--- src/rtl/irq_ctrl_pkg.sv ---
// Shared encodings for irq_controller: FSM states, register map, STATUS layout.
package irq_ctrl_pkg;

  localparam int unsigned DATA_W = 32;
  localparam int unsigned ADDR_W = 2;
  localparam int unsigned MISS_W = 8;

  typedef enum logic [1:0] {
    IDLE   = 2'd0,
    ACTIVE = 2'd1,
    GAP    = 2'd2
  } state_e;

  localparam logic [ADDR_W-1:0] PEND = 2'd0;
  localparam logic [ADDR_W-1:0] MASK = 2'd1;
  localparam logic [ADDR_W-1:0] STAT = 2'd2;
  localparam logic [ADDR_W-1:0] EOI  = 2'd3;

  localparam int unsigned STAT_STATE_LSB = 8;
  localparam int unsigned STAT_IRQ_BIT   = 7;
  localparam int unsigned STAT_ID_LSB    = 0;

endpackage

--- src/rtl/irq_controller_if.sv ---
// CPU-side register bus and interrupt request lines of irq_controller.
interface irq_controller_if
  import irq_ctrl_pkg::*;
#(
  parameter int unsigned ID_W = 3
);
  logic [ADDR_W-1:0] addr;
  logic              we;
  logic [DATA_W-1:0] din;
  logic [DATA_W-1:0] dout;
  logic              irq_out;
  logic [ID_W-1:0]   irq_id;

  modport master (output addr, we, din, input dout, irq_out, irq_id);
  modport slave  (input addr, we, din, output dout, irq_out, irq_id);
endinterface

--- src/rtl/irq_prio_enc.sv ---
// Combinational fixed-priority encoder: lowest set request index wins.
module irq_prio_enc #(
  parameter int unsigned N_SRC = 4,
  parameter int unsigned ID_W  = 3
) (
  input  logic [N_SRC-1:0] req,
  output logic [ID_W-1:0]  id_c,
  output logic             valid_c
);

  // Scan high to low so the lowest set index is the last to assign.
  always_comb begin
    id_c    = '0;
    valid_c = 1'b0;
    for (int i = int'(N_SRC) - 1; i >= 0; i--) begin
      if (req[i]) begin
        id_c    = ID_W'(i);
        valid_c = 1'b1;
      end
    end
  end

endmodule

--- src/rtl/irq_controller.sv ---
// Pending/mask interrupt controller with fixed priority and EOI handshake.
// Optional per-source missed-pulse counters under IRQ_CTRL_MISS_COUNT_EN.
module irq_controller
  import irq_ctrl_pkg::*;
#(
  parameter int unsigned N_SRC = 4,
  parameter int unsigned ID_W  = 3
) (
  input  logic                 clk_cpu,
  input  logic                 rst_n,
  input  logic [N_SRC-1:0]     src_irq,
  irq_controller_if.slave      bus
);

  localparam int unsigned N_RD = (N_SRC < 4) ? N_SRC : 4;

  state_e             state_q, state_d;
  logic [N_SRC-1:0]   pending_q, pending_d;
  logic [N_SRC-1:0]   mask_q, mask_d;
  logic [ID_W-1:0]    active_id_q, active_id_d;
  logic               irq_out_q, irq_out_d;
  logic [ID_W-1:0]    irq_id_q, irq_id_d;

  logic               wr_pend, wr_mask, wr_eoi, eoi_hit;
  logic [N_SRC-1:0]   clr, eligible, act_oh;
  logic [ID_W-1:0]    win_id;
  logic               win_vld;
  logic [DATA_W-1:0]  stat_c, rd_c;
  logic               din_unused;

  assign wr_pend    = bus.we && (bus.addr == PEND);
  assign wr_mask    = bus.we && (bus.addr == MASK);
  assign wr_eoi     = bus.we && (bus.addr == EOI);
  assign din_unused = ^bus.din;

  // Register writes and clears; a new pulse always survives a same-cycle clear.
  always_comb begin
    act_oh  = N_SRC'(1) << active_id_q;
    eoi_hit = wr_eoi && (state_q == ACTIVE) && (bus.din[ID_W-1:0] == active_id_q);
    mask_d  = wr_mask ? bus.din[N_SRC-1:0] : mask_q;
    clr     = '0;
    if (wr_pend) clr = clr | bus.din[N_SRC-1:0];
    if (eoi_hit) clr = clr | act_oh;
    pending_d = (pending_q & ~clr) | src_irq;
    // Arbitrate on registered pending so new pulses take two cycles to reach irq_out.
    eligible  = pending_q & ~clr & mask_d;
  end

  irq_prio_enc #(.N_SRC(N_SRC), .ID_W(ID_W)) u_prio (
    .req     (eligible),
    .id_c    (win_id),
    .valid_c (win_vld)
  );

  // GAP arbitrates like IDLE but its own cycle keeps irq_out low, giving the CPU a fresh edge.
  always_comb begin
    state_d     = state_q;
    active_id_d = active_id_q;
    unique case (state_q)
      IDLE, GAP: begin
        state_d = IDLE;
        if (win_vld) begin
          state_d     = ACTIVE;
          active_id_d = win_id;
        end
      end
      ACTIVE: begin
        if (eoi_hit)                             state_d = GAP;
        else if (!(|(pending_d & mask_d & act_oh))) state_d = IDLE;
      end
      default: state_d = IDLE;
    endcase
    irq_out_d = (state_d == ACTIVE);
    irq_id_d  = irq_out_d ? active_id_d : '0;
  end

  always_ff @(posedge clk_cpu or negedge rst_n) begin
    if (!rst_n) begin
      state_q     <= IDLE;
      pending_q   <= '0;
      mask_q      <= '0;
      active_id_q <= '0;
      irq_out_q   <= 1'b0;
      irq_id_q    <= '0;
    end else begin
      state_q     <= state_d;
      pending_q   <= pending_d;
      mask_q      <= mask_d;
      active_id_q <= active_id_d;
      irq_out_q   <= irq_out_d;
      irq_id_q    <= irq_id_d;
    end
  end

`ifdef IRQ_CTRL_MISS_COUNT_EN
  logic [MISS_W-1:0] miss_q [N_SRC];
  logic [MISS_W-1:0] miss_d [N_SRC];

  // Any EOI write clears all counters; a same-cycle miss still counts.
  always_comb begin
    for (int i = 0; i < int'(N_SRC); i++) begin
      miss_d[i] = wr_eoi ? '0 : miss_q[i];
      if (src_irq[i] && pending_q[i] && (miss_d[i] != {MISS_W{1'b1}})) begin
        miss_d[i] = miss_d[i] + MISS_W'(1);
      end
    end
  end

  always_ff @(posedge clk_cpu or negedge rst_n) begin
    if (!rst_n) begin
      for (int i = 0; i < int'(N_SRC); i++) miss_q[i] <= '0;
    end else begin
      for (int i = 0; i < int'(N_SRC); i++) miss_q[i] <= miss_d[i];
    end
  end
`endif

  always_comb begin
    stat_c = '0;
    stat_c[STAT_STATE_LSB +: 2]       = state_q;
    stat_c[STAT_IRQ_BIT]              = irq_out_q;
    stat_c[STAT_ID_LSB +: ID_W]       = active_id_q;
  end

  always_comb begin
    rd_c = '0;
    case (bus.addr)
      PEND: rd_c[N_SRC-1:0] = pending_q;
      MASK: rd_c[N_SRC-1:0] = mask_q;
      STAT: rd_c = stat_c;
      EOI: begin
`ifdef IRQ_CTRL_MISS_COUNT_EN
        for (int i = 0; i < int'(N_RD); i++) rd_c[i*MISS_W +: MISS_W] = miss_q[i];
`else
        rd_c = '0;
`endif
      end
    endcase
  end

  assign bus.dout    = rd_c;
  assign bus.irq_out = irq_out_q;
  assign bus.irq_id  = irq_id_q;

endmodule
--- src/flat_wrapper.sv ---
// flat-port wrapper written by rule: the top's interface ports become plain ports
module irq_controller_flat import irq_ctrl_pkg::*;
#(
  parameter int unsigned N_SRC = 4,
  parameter int unsigned ID_W  = 3
)
  (clk_cpu, rst_n, src_irq, bus_addr, bus_we, bus_din, bus_dout, bus_irq_out, bus_irq_id);
  irq_controller_if #(.ID_W(ID_W)) bus_i ();
  input  logic clk_cpu;
  input  logic rst_n;
  input  logic [N_SRC-1:0] src_irq;
  input wire logic [$bits(bus_i.addr)-1:0] bus_addr;
  input wire logic [$bits(bus_i.we)-1:0] bus_we;
  input wire logic [$bits(bus_i.din)-1:0] bus_din;
  output wire logic [$bits(bus_i.dout)-1:0] bus_dout;
  output wire logic [$bits(bus_i.irq_out)-1:0] bus_irq_out;
  output wire logic [$bits(bus_i.irq_id)-1:0] bus_irq_id;
  assign bus_i.addr = bus_addr;
  assign bus_i.we = bus_we;
  assign bus_i.din = bus_din;
  assign bus_dout = bus_i.dout;
  assign bus_irq_out = bus_i.irq_out;
  assign bus_irq_id = bus_i.irq_id;
  irq_controller #(.N_SRC(N_SRC), .ID_W(ID_W)) u_core (.clk_cpu(clk_cpu), .rst_n(rst_n), .src_irq(src_irq), .bus(bus_i));
endmodule
--- config.mk ---
export PLATFORM = asap7
export DESIGN_NAME = irq_controller_flat
export DESIGN_NICKNAME = d
export VERILOG_FILES = /design/src/rtl/irq_ctrl_pkg.sv /design/src/rtl/irq_controller_if.sv /design/src/rtl/irq_prio_enc.sv /design/src/rtl/irq_controller.sv /design/src/flat_wrapper.sv
export SDC_FILE = /design/constraint.sdc
export NUM_CORES = 1
export LEC_CHECK = 0
export ABC_AREA = 1
export BUFFER_PORTS_ARGS = -buffer_cell BUFx2_ASAP7_75t_R
export CORE_MARGIN = 2
export CORE_UTILIZATION = 50
export CORNER = WC
export DETAILED_ROUTE_END_ITERATION = 10
export MAX_ROUTING_LAYER = M5
export PLACE_DENSITY = 0.85
export SLEW_MARGIN = 20
export SYNTH_ARGS = -nofsm -noshare
export SYNTH_HDL_FRONTEND = slang
export SYNTH_SLANG_ARGS = --single-unit
--- constraint.sdc ---
# times in ps, capacitances in fF
create_clock -name clk_cpu -period 1010 [get_ports clk_cpu]
set_input_delay 151.5 -clock clk_cpu [delete_from_list [all_inputs] [get_ports clk_cpu]]
set_output_delay 151.5 -clock clk_cpu [all_outputs]
set_load 2 [all_outputs]
Word level (Yosys, flattened, before mapping)
Cells that the tools add are included.
{"block": "totals", "input_bits": 41, "elab_cells": 50, "out_inout_bits": 36, "reg_bits": 17}
{"block": "op_classes", "reduce_logical": 9, "n_shift": 1, "n_bitwise": 7, "muxes": 20, "eq_ne": 7}
{"operator": "2-to-1 mux 3 bit", "count": 6}
{"operator": "AND 4 bit", "count": 4}
{"operator": "case mux 4 bit (4 select lines)", "count": 1}
{"operator": "2-to-1 mux 4 bit", "count": 3}
{"operator": "OR 4 bit", "count": 2}
{"operator": "== test 2 x 1 -> 1 bit, second input constant", "count": 3}
{"operator": "== test 2 bit, second input constant", "count": 3}
{"operator": "2-to-1 mux 2 bit", "count": 3}
{"operator": "2-to-1 mux 6 bit", "count": 1}
{"operator": "logical AND 1 bit", "count": 5}
{"operator": "2-to-1 mux 1 bit", "count": 5}
{"operator": "zero test 2 bit", "count": 2}
{"operator": "NOT 4 bit", "count": 1}
{"operator": "case mux 2 bit (2 select lines)", "count": 1}
{"operator": "OR reduction 4 bit", "count": 1}
{"operator": "<< shifter 1 x 3 -> 4 bit, first input constant", "count": 1}
{"operator": "== test 3 bit", "count": 1}
{"operator": "OR reduction 2 bit", "count": 1}

Logic depth before layout (Yosys ltp)
Gate-level depths: netlist of the first run.
{"block": "depth", "depth_word": 16, "depth_mapped": 13, "depth_no_buf": 12}

Modules after synthesis
A second synthesis of the first run with hierarchy kept.
{"block": "unflattened", "cells_unflattened": 161, "hier_area_um2": 18.371}
{"module": "irq_controller", "instances": 1, "seq_area_each_um2": 6.065, "cells_per_inst": 150, "area_each_um2": 17.292}
{"module": "irq_prio_enc", "instances": 1, "seq_area_each_um2": 0.000, "cells_per_inst": 11, "area_each_um2": 1.079}

Worst setup path after synthesis of the first run
No wires, ideal clock.
{"block": "synth_path", "kind": "input to register", "from": "input port bus_addr[0]", "to": "register u_core.irq_id_q[0], in the netlist u_core.bus.irq_id[0]", "setup_time_ps": 35.7, "t_required_ps": 974.3, "arrival_time_ps": 416.1, "stages": 11, "path_buffers": 0, "setup_slack_ps": 558.2, "path_cell_list": "NAND2x1 > NOR2x1 > NAND3x1 > NOR2x2 > AOI21x1 > NAND2x2 > NAND2x1 > OAI21x1 > INVx2 > NOR2x2 > NOR2x2"}
{"block": "synth_between", "elab_chain_cells": 16, "elab_cells_between_ends": 35, "classes_between": "eq/ne (3); mux (18); bitwise (7); reduce/logical (7)"}
{"element": "start: declaration", "line_no": "flat_wrapper.sv:12", "rtl": "input wire logic [$bits(bus_i.addr)-1:0] bus_addr;"}
{"element": "zero test 2 bit or == test 2 bit (tied branches)", "line_no": "irq_controller.sv:31, irq_controller.sv:33"}
{"element": "logical AND 1 bit, on equally long branches", "line_no": "irq_controller.sv:31, irq_controller.sv:33"}
{"element": "2-to-1 mux 4 bit or logical AND 1 bit (tied branches)", "line_no": "irq_controller.sv:42, irq_controller.sv:39"}
{"element": "OR 4 bit or logical AND 1 bit (tied branches)", "line_no": "irq_controller.sv:43, irq_controller.sv:39"}
{"element": "2-to-1 mux 4 bit", "line_no": "irq_controller.sv:43", "rtl": "if (eoi_hit) clr = clr | act_oh;"}
{"element": "NOT 4 bit", "line_no": "irq_controller.sv:44", "rtl": "pending_d = (pending_q & ~clr) | src_irq;"}
{"element": "AND 4 bit", "line_no": "irq_controller.sv:44"}
{"element": "OR 4 bit", "line_no": "irq_controller.sv:44"}
{"element": "AND 4 bit (2 in a row)", "line_no": "irq_controller.sv:69", "rtl": "else if (!(|(pending_d & mask_d & act_oh))) state_d = IDLE;"}
{"element": "OR reduction 4 bit", "line_no": "irq_controller.sv:69"}
{"element": "2-to-1 mux 2 bit", "line_no": "irq_controller.sv:69"}
{"element": "2-to-1 mux 2 bit (*)", "line_no": "irq_controller.sv:68", "rtl": "if (eoi_hit) state_d = GAP;"}
{"element": "case mux 2 bit (2 select lines) (*)", "line_no": "irq_controller.sv:59", "rtl": "unique case (state_q)"}
{"element": "named net u_core.state_d[1]", "line_no": "irq_controller.sv:17", "rtl": "state_e state_q, state_d;"}
{"element": "== test 2 x 1 -> 1 bit (*)", "line_no": "irq_controller.sv:73", "rtl": "irq_out_d = (state_d == ACTIVE);"}
{"element": "2-to-1 mux 3 bit (*)", "line_no": "irq_controller.sv:74", "rtl": "irq_id_d = irq_out_d ? active_id_d : '0;"}
{"element": "named net u_core.irq_id_d[0]", "line_no": "irq_controller.sv:22", "rtl": "logic [ID_W-1:0] irq_id_q, irq_id_d;"}
{"element": "end signal: assignment", "line_no": "irq_controller.sv:91", "rtl": "irq_id_q <= irq_id_d;"}
{"element": "end: declaration", "line_no": "irq_controller.sv:22"}
The timed path passes the listed nets; every way through them passes the cells marked *.

Final worst setup path of the first run
{"block": "layout_path", "from": "input port bus_addr[1]", "to": "output port bus_dout[0]"}
{"block": "layout_between", "elab_chain_cells": 2, "elab_cells_between_ends": 5, "classes_between": "eq/ne (3); mux (1); reduce/logical (1)"}
{"element": "== test 2 bit, or another cell as far along", "line_no": "irq_controller.sv:127", "rtl": "case (bus.addr)"}
{"element": "case mux 4 bit (4 select lines) (*)", "line_no": "irq_controller.sv:127"}
{"element": "end: declaration", "line_no": "flat_wrapper.sv:15", "rtl": "output wire logic [$bits(bus_i.dout)-1:0] bus_dout;"}
Mark *: on every way between the ends. The rest lies on a longest branch, timed or not.

==> flow_summary_export.csv, run 1 <==
group,metric,value,unit
status,run_status,"complete, no violations",
grt,grt_pass1_wl,629,um
pwr,power.total,0.0000633,W
finish,antennaDiodeCount,0,
setup_path,cp.arrival,352,ps
setup_path,path_max_fanout,6,
route,wl_per_cell,1.46,um
clock_network,cts_setup_buffers,0,
placement,post-place-cells,255,
sta,fmax,1990,MHz
die,rows,22,
min_path,min_path_type,"in2async",
setup_path,cp_slowest_stage_delay,44,ps
grt,grt_remaining_overflow,0,
finish,area_delta_synth_final,13.5,%
clock_network,cts_buffer_depth,2,
die,die_h,10.3,um
setup_path,r2r_slack,521,ps
placement,post-place-ws,480,ps
clock_network,cts_resized,0,
pwr,powerDensity,2830,mW/mm^2
grt,grt_start_max_net_pins,16,
grt,grt_usage,5.96,%
finish,finalNonFillerCells,259,
yosys,synth.largest_area_cell,"DFFASRHQNx1",
placement,gp_congestion,0.570,
yosys,ys_async_sr_fraction,100,%
setup_path,regToRegEndpoint,"u_core.bus.irq_id[1]$_DFF_PN0_",
yosys,ys.flop_type,"DFFASRHQNx1",
setup_path,r2r_start,"u_core.bus.irq_out$_DFF_PN0_",
yosys,ys_top_cells_by_area,"DFFASRHQNx1 29%, BUFx2 10%, NAND2x1 8.9%",
yosys,yosys_warnings,1,
route,dr.pass1.iters,2,
setup_path,critPathKind,"in2out",
clock_network,clkSlewWorstSetupHoldPaths,42,ps
clock_network,cts_max_level,1,
die,initial_utilization,53.3,%
route,antenna_left,0,
pwr,p_leak,189,nW
placement,dp_hpwl,339,um
die,ios,77,
sta,worst_slack,506,ps
yosys,netlist_instances,178,
pwr,netSwitchingFraction,47.8,%
flow_run,cap_violations,0,
sta,slew_headroom,45.5,%
sta,worst_slew_pin_slew,174,ps
sta,finalCritPeriodShare,49.9,%
die,fp.coreArea,36.9,sq um
grt,grt_pass1_vias,1336,
clock_network,clk_latency,64,ps
placement,io_buffers,22,
route,drtIter0Drc,8,
clock_network,cts_tree,"built",
yosys,ys_seq_area_share,28.9,%
yosys,yosysMostFrequentCell,"INVx1",
yosys,synthesis.area,19.7,sq um
pwr,power_frac_clock,11.8,%
setup_path,r2r_cells,12,
sta,fin_crit,504,ps
pwr,switchingPower,0.0000303,W
route,vias,1313,
sta,final-setup-viol-count,0,
pwr,internal-power,0.0000328,W
route,routed_wl,378,um
yosys,synth.distinct_cells,23,
yosys,synth.avg_cell_area,0.110,sq um
sta,hold_viol,0,
yosys,ys_seq_elements,15,
setup_path,crit_path_cell_trace,"BUFx2, INVx1, NOR2x1, AO22x1, AO21x1, BUFx2",
setup_path,start_kind,"input pin",
clock_network,cts-root-buf,"BUFx2",
sta,rsz0062_at_grt,"false",
setup_path,critPathSlowestCell,"AO22x1",
setup_path,path_delay_family,"buffers and inverters",
die,fp.dieW,10.3,um
clock_network,numCtsBuffers,3,
die,die_area,105,sq um
setup_path,crit_path_end_kind,"output pin",
route,route.detailed.drc,0,
clock_network,hold_buffers,0,
route,viasPerCell,5.07,
finish,drive_gt1_share,22.3,%
pwr,power_frac_comb,57.4,%
setup_path,critPathMostFrequentCell,"BUFx2",
yosys,synth_top_area_share,28.9,%
setup_path,worst_ep_required_time,859,ps
finish,fin_nets,257,
yosys,netlist_top_cells_count,"36 x INVx1, 27 x BUFx2, 20 x NAND2x1, 15 x DFFASRHQNx1",
sta,report.final.slew_viol_count,0,
pwr,p_seq_share,30.8,%
sta,timing.setup.tns,0,ps
clock_network,cts.sinks,15,
sta,skew,5.57,ps
setup_path,crit_buf_inv,3,
pwr,ir_worst_vdd,0.691,mV
[flip-flops by register name, indices dropped and copies added (netlist names)]
register and flops:
u_core.active_id_q 3, u_core.bus.irq_id 2, u_core.bus.irq_out 1, u_core.mask_q 4, u_core.pending_q 4, u_core.state_q 1
[how the worst max path moves through the flow]
stage | slack (ps) | cells past startpoint | startpoint | end
floorplan | 558 | 11 | bus_addr[0] | u_core.bus.irq_id[0]$_DFF_PN0_
CTS | 505 | 6 | bus_addr[1] | bus_dout[0]
global route | 493 | 6 | bus_addr[1] | bus_dout[1]
detailed placement | 480 | 12 | bus_addr[0] | u_core.bus.irq_id[1]$_DFF_PN0_
global placement | 482 | 12 | bus_addr[0] | u_core.bus.irq_id[0]$_DFF_PN0_
finish | 506 | 6 | bus_addr[1] | bus_dout[0]
[logic make-up (layout without fill, tap and decap cells)]
| group | count (synthesis) | after routing | synth area share [%] |
|---|---|---|---|
| other | 2 | 41 | 0.445 |
| and+or+nand+nor | 48 | 48 | 24.5 |
| DFF | 15 | 15 | 28.9 |
| AOI/OAI and AO/OA | 38 | 38 | 21.1 |
| xor gates and xnor gates | 4 | 4 | 3.26 |
| buffers and inverters | 71 | 69 | 21.9 |
[placed cells by master (no fill, tap or decap), types with 6 or more instances in the layout]
master / n
OAI21x1: 10
AOI21x1: 12
TIEHIx1: 15
TIELOx1: 26
INVx1: 36
AO21x1: 12
DFFASRHQNx1: 15
INVx2: 6
AND3x1: 6
NAND2x1: 20
NOR2x1: 8
BUFx2: 26
[through the flow]
stage / instance area [sq um] / utilization (%) / hold WS, ps
after floorplan: 21.4 / - / 91.1
after global placement: 22.0 / 59.7 / 96.4
after detailed placement: 22.0 / 59.7 / 98.0
after CTS: 22.3 / 60.5 / 87.2
after global routing: 22.3 / 60.5 / 86.2
final: 22.3 / 60.5 / 88.0
[layer usage]
layer  GRT usage [%]  wire, um
M7                 -         0
M5              4.01        45
M4              1.89        41
M2              8.46       127
M3              8.35       164
M6                 -         0
[power groups by stage]
stage	Clock (W)	Sequential [W]	Combinational, W
floorplan	0	0.0000179	0.0000355
global placement	0	0.0000198	0.0000360
detailed placement	0	0.0000199	0.0000365
CTS	0.00000770	0.0000195	0.0000366
global route	0.00000810	0.0000197	0.0000388
finish	0.00000749	0.0000195	0.0000363
[cell type report]
type                            count  area [sq um]
Inverter                           43          2.07
Sequential cell                    15          5.69
Timing Repair Buffer               22          1.60
Tie cell                           41          1.79
Fill cell                         230          14.6
Tap cell                           44          1.28
Clock buffer                        4         0.292
Multi-Input combinational cell     90          9.59
[worst register-to-register path: cells and delay by family (launching register included)]
kind            cells  stage delay [ps]
simple gates        6              152
buf+inv             3               74
compound gates      3               77
flops               1              164
Note: power is estimated with default switching activity, not from simulation.
==> run 2, diff against run 1 <==
Settings changed: CORE_UTILIZATION 50 to 47, PLACE_DENSITY 0.85 to 0.81.
Clock period 1010 ps to 470 ps, I/O delays scaled along.
==> run 2 against run 1 <==
Non-clock buffer count grew 3; die area grew 3.9%; clock skew grew 0.22 ps; largest cell class unchanged; cell area grew 1.9%; cell count grew 1.9%; combinational power grew 120%; first-iteration DRC count grew 13%; sequential share of layout area shrank 0.47 points; critical path depth grew 4; critical endpoint is now u_core.bus.irq_id[0]$_DFF_PN0_; hold slack lost 80 ps; sequential power grew 100%.
==> flow_summary_export.csv, run 2 (synthesized netlist as in run 1, its figures left out) <==
group,metric,value,unit
sta,fin_crit,445,ps
route,routed-wl-m3,164,um
finish,fin_area,22.7,sq um
clock_network,cts_tree,"built",
placement,post-place-cells,260,
status,run_status,"complete, no violations",
setup_path,crit_path_end_kind,"flop",
clock_network,clkSlewWorstSetupHoldPaths,44,ps
pwr,netSwitchingFraction,46.2,%
setup_path,critPathSlowestCell,"DFFASRHQNx1",
sta,finalCritPeriodShare,94.7,%
pwr,ir_worst_vdd,1.90,mV
grt,grt_remaining_overflow,0,
die,initial_utilization,49.7,%
finish,reg_top3,"u_core.mask_q x4, u_core.pending_q x4, u_core.active_id_q x3",
sta,report.final.slew_viol_count,0,
finish,final_cell_mix,"35 x INVx1, 28 x BUFx2, 26 x TIELOx1",
min_path,min_path_type,"in2async",
clock_network,cts-root-buf,"BUFx2",
sta,rsz0062_at_grt,"false",
clock_network,cts.sinks,15,
pwr,power_frac_clock,15.3,%
placement,io_buffers,22,
route,antenna_left,0,
route,viasPerCell,5.17,
placement,gp_congestion,0.576,
die,rows,23,
pwr,switchingPower,0.0000660,W
setup_path,crit_buf_inv,1,
finish,nFillCells,250,
die,fp.dieW,10.5,um
grt,grt_pass1_vias,1336,
flow_run,cap_violations,0,
clock_network,cts_buffer_depth,2,
pwr,p_seq_share,27.9,%
route,dr.pass1.iters,2,
finish,area_delta_synth_final,15.6,%
finish,final_common_cell,"INVx1",
sta,slew_headroom,68.1,%
clock_network,clk_latency,65,ps
pwr,internal-power,0.0000766,W
clock_network,hold_buffers,0,
finish,finalNonFillerCells,264,
sta,whs,7.80,ps
setup_path,path_delay_family,"simple AND/OR/NAND/NOR gates",
sta,skew,5.79,ps
sta,timing.setup.tns,0,ps
pwr,p_leak,197,nW
grt,grt_pass1_wl,623,um
route,vias,1365,
finish,fin_util,57.5,%
route,drtIter0Drc,9,
sta,fmax,2250,MHz
route,wl_m2,133,um
route,routed_wl,387,um
setup_path,cp_slowest_stage_delay,125,ps
setup_path,critPathMostFrequentCell,"NOR2x2",
route,wl_per_cell,1.47,um
die,fp.coreArea,39.6,sq um
sta,hold_viol,0,
grt,grt_start_max_net_pins,16,
placement,place_area,22.3,sq um
pwr,powerDensity,6280,mW/mm^2
finish,fin_nets,260,
clock_network,cts_max_level,1,
die,ios,77,
finish,drive_gt1_share,23.9,%
setup_path,critPathKind,"reg2reg",
grt,grt_usage,5.70,%
die,die_area,110,sq um
setup_path,crit_cells,10,
sta,worst_slew_pin_slew,102,ps
setup_path,r2r_cells,10,
setup_path,crit_path_cell_trace,"XOR2x2, NAND3x1, NOR2x2, AOI21x1, NAND2x2, NAND2x1, OAI21x1, INVx2, NOR2x2, NOR2x2",
finish,antennaDiodeCount,0,
setup_path,start_kind,"flop",
route,top_layer,"M5",
setup_path,cp.arrival,489,ps
pwr,power_frac_comb,56.8,%
die,die_h,10.5,um
setup_path,worst_ep_required_time,514,ps
finish,multi_input_area,9.59,sq um
setup_path,path_max_fanout,6,
route,route.detailed.drc,0,
clock_network,numCtsBuffers,3,
sta,final-setup-viol-count,0,
finish,seqCellArea,5.69,sq um
placement,dp_hpwl,349,um
route,m4WireLength,42,um
==> run 2: timing repair <==
| action | CTS | global route |
|---|---|---|
| setup endpoints to repair | 0 | 3 |
| resized for setup | 0 | 1 |
| setup buffers | 0 | 0 |
==> run 2: area by class of cell <==
| type | count | area share (%) |
|---|---|---|
| Tap cell | 46 | 5.90 |
| Clock buffer | 4 | 1.86 |
| Multi-Input combinational cell | 90 | 42.2 |
| Inverter | 43 | 9.17 |
| Tie cell | 41 | 7.88 |
| Sequential cell | 15 | 25.0 |
| Timing Repair Buffer | 25 | 8.01 |
==> run 2: power groups by stage <==
stage / clock network (W) / registers (W) / logic [W]
2_1_floorplan: 0 / 0.0000385 / 0.0000762
3_3_place_gp: 0 / 0.0000404 / 0.0000809
3_5_place_dp: 0 / 0.0000405 / 0.0000815
4_1_cts: 0.0000222 / 0.0000398 / 0.0000817
5_1_grt: 0.0000233 / 0.0000402 / 0.0000864
6_report: 0.0000218 / 0.0000399 / 0.0000811
==> run 2: per-stage QoR <==
step,power (W),worst slack [ps]
2_1_floorplan,0.000115,41.9
3_3_place_gp,0.000121,15.8
3_5_place_dp,0.000122,15.3
4_1_cts,0.000144,14.6
5_1_grt,0.000150,8.07
6_report,0.000143,25.1
==> run 2: path summary, 6_finish.rpt <==
path,startpoint,to,slack [ps]
setup / recovery,u_core.active_id_q[1]$_DFF_PN0_,u_core.bus.irq_id[0]$_DFF_PN0_,25
hold / removal,rst_n,u_core.pending_q[3]$_DFF_PN0_,8
setup reg to reg,u_core.active_id_q[1]$_DFF_PN0_,u_core.bus.irq_id[0]$_DFF_PN0_,25
hold reg to reg,u_core.mask_q[2]$_DFF_PN0_,u_core.mask_q[2]$_DFF_PN0_,98
max in group asynchronous,rst_n,u_core.mask_q[2]$_DFF_PN0_,431
min in group clk_cpu,src_irq[0],u_core.pending_q[0]$_DFF_PN0_,31
==> run 2: metal layers <==
layer / global-route usage [%] / up-vias
M4: 2.04 / 31
M3: 7.84 / 90
M2: 8.66 / 693
M5: 3.11 / 0
M6: - / 0
M7: - / -
M1: - / 551
==> run 3, diff against run 2 <==
Clock period 470 ps to 500 ps, I/O delays scaled along.
==> run 3 against run 2 <==
Sequential cell count unchanged; global-route usage is 0.18 points higher; critical path type unchanged; critical path depth up 1; clock power is 30% lower; total power down 9.6%; via count shrank 1.5%.
==> flow_summary_export.csv, run 3 (synthesized netlist as in run 1, its figures left out) <==
group,metric,value,unit
finish,fin_util,57.1,%
pwr,powerDensity,5710,mW/mm^2
sta,slew_headroom,68.3,%
die,die_h,10.5,um
clock_network,cts_setup_buffers,0,
die,initial_utilization,49.7,%
clock_network,cts_max_level,1,
setup_path,critPathKind,"reg2reg",
route,drtIter0Drc,11,
route,antenna_left,0,
die,die_area,110,sq um
route,wl_per_cell,1.50,um
route,routed_wl,397,um
setup_path,crit_path_cell_trace,"INVx1, NAND2x1, AOI21x1, INVx2, NOR2x2, AOI21x1, NAND2x1, NAND2x1, OAI21x1, AOI21x1, INVx1",
placement,dp_hpwl,350,um
pwr,p_seq_share,28.4,%
min_path,min_path_type,"in2async",
setup_path,cp_slowest_stage_delay,100,ps
placement,post-place-cells,260,
pwr,ir_worst_vdd,1.55,mV
route,viasPerCell,5.09,
setup_path,critPathSlowestCell,"DFFASRHQNx1",
die,fp.dieW,10.5,um
setup_path,path_delay_family,"compound AO/OA/AOI/OAI gates",
clock_network,clkSlewWorstSetupHoldPaths,43,ps
sta,timing.setup.tns,0,ps
sta,report.final.slew_viol_count,0,
finish,reg_top3,"u_core.mask_q x4, u_core.pending_q x4, u_core.active_id_q x3",
grt,grt_pass1_wl,636,um
finish,finalNonFillerCells,264,
sta,final-setup-viol-count,0,
route,vias,1344,
route,dr.pass1.iters,2,
pwr,power_frac_comb,59.8,%
finish,fin_nets,260,
setup_path,path_max_fanout,6,
die,rows,23,
finish,multi_input_area,9.59,sq um
grt,grt_start_max_net_pins,16,
die,fp.coreArea,39.6,sq um
setup_path,start_kind,"flop",
sta,fin_crit,449,ps
pwr,power.total,0.000129,W
pwr,power_frac_clock,11.8,%
clock_network,clk_latency,65,ps
flow_run,cap_violations,0,
finish,final_common_cell,"INVx1",
status,run_status,"complete, no violations",
clock_network,hold_buffers,0,
pwr,switchingPower,0.0000620,W
sta,fmax,2230,MHz
pwr,p_leak,193,nW
clock_network,cts_resized,0,
finish,area_delta_synth_final,14.9,%
grt,grt_usage,5.88,%
clock_network,cts_buffer_depth,2,
finish,nFillCells,255,
pwr,netSwitchingFraction,48.0,%
sta,worst_slew_pin_slew,102,ps
setup_path,crit_path_end_kind,"flop",
clock_network,cts.sinks,15,
grt,grt_remaining_overflow,0,
sta,finalCritPeriodShare,89.7,%
placement,gp_congestion,0.565,
setup_path,cp.arrival,489,ps
route,route.detailed.drc,0,
clock_network,numCtsBuffers,3,
finish,drive_gt1_share,23.4,%
finish,antennaDiodeCount,0,
clock_network,cts_tree,"built",
sta,skew,5.76,ps
setup_path,worst_ep_required_time,540,ps
clock_network,cts-root-buf,"BUFx2",
finish,final_cell_mix,"36 x INVx1, 29 x BUFx2, 26 x TIELOx1",
finish,seqCellArea,5.69,sq um
die,ios,77,
grt,grt_pass1_vias,1315,
pwr,internal-power,0.0000669,W
placement,io_buffers,22,
sta,rsz0062_at_grt,"false",
setup_path,crit_buf_inv,3,
sta,hold_viol,0,
[run 3: changes by cell type in the layout (fill, tap and decap cells not counted)]
cell / before / now
BUFx10: 1 / 0
BUFx2: 28 / 29
INVx1: 35 / 36
INVx2: 7 / 6
[run 3: layout make-up]
cell class              count  area share [%]
multi-input cells          90            42.5
flip-flops and latches     15            25.2
inverters                  43            9.16
tie cells                  41            7.94
well taps                  46            5.94
repair buffers             25            8.06
clock buffers               4            1.29
[run 3: per-stage QoR]
step                      worst slack [ps]  cell area [sq um]  hold WS [ps]
after floorplan                       71.9               21.4          46.8
after global placement                51.1               22.3          94.6
after detailed placement              49.8               22.3          95.2
after CTS                             53.1               22.6          12.8
after global routing                  28.7               22.6          13.1
final                                 51.5               22.6          11.4
[run 3: final timing paths]
check                                                        to  slack (ps)                       startpoint  cells past startpoint
worst min-delay path              u_core.pending_q[1]$_DFF_PN0_          11                            rst_n                      1
max in group asynchronous        u_core.bus.irq_id[0]$_DFF_PN0_         456                            rst_n                      1
worst max register to register  u_core.active_id_q[0]$_DFF_PN0_          51  u_core.active_id_q[0]$_DFF_PN0_                     11
worst max-delay path            u_core.active_id_q[0]$_DFF_PN0_          51  u_core.active_id_q[0]$_DFF_PN0_                     11
min in group clk_cpu              u_core.pending_q[1]$_DFF_PN0_          35                       src_irq[1]                      3
worst min register to register       u_core.mask_q[2]$_DFF_PN0_          95       u_core.mask_q[2]$_DFF_PN0_                      1
[run 3: layer usage]
metal  wire, um  track usage (%)  up-vias
M5           42             3.07        0
M1            -                -      551
M7            0                -        -
M4           40             2.04       32
M3          170             8.23       78
M6            0                -        0
M2          144             8.95      683
[run 3: power groups by stage]
stage / logic, W / clock network [W] / registers, W
after detailed placement: 0.0000775 / 0 / 0.0000374
after floorplan: 0.0000716 / 0 / 0.0000362
after global placement: 0.0000766 / 0 / 0.0000372
after global routing: 0.0000821 / 0.0000164 / 0.0000371
final: 0.0000772 / 0.0000153 / 0.0000366
after CTS: 0.0000777 / 0.0000155 / 0.0000367
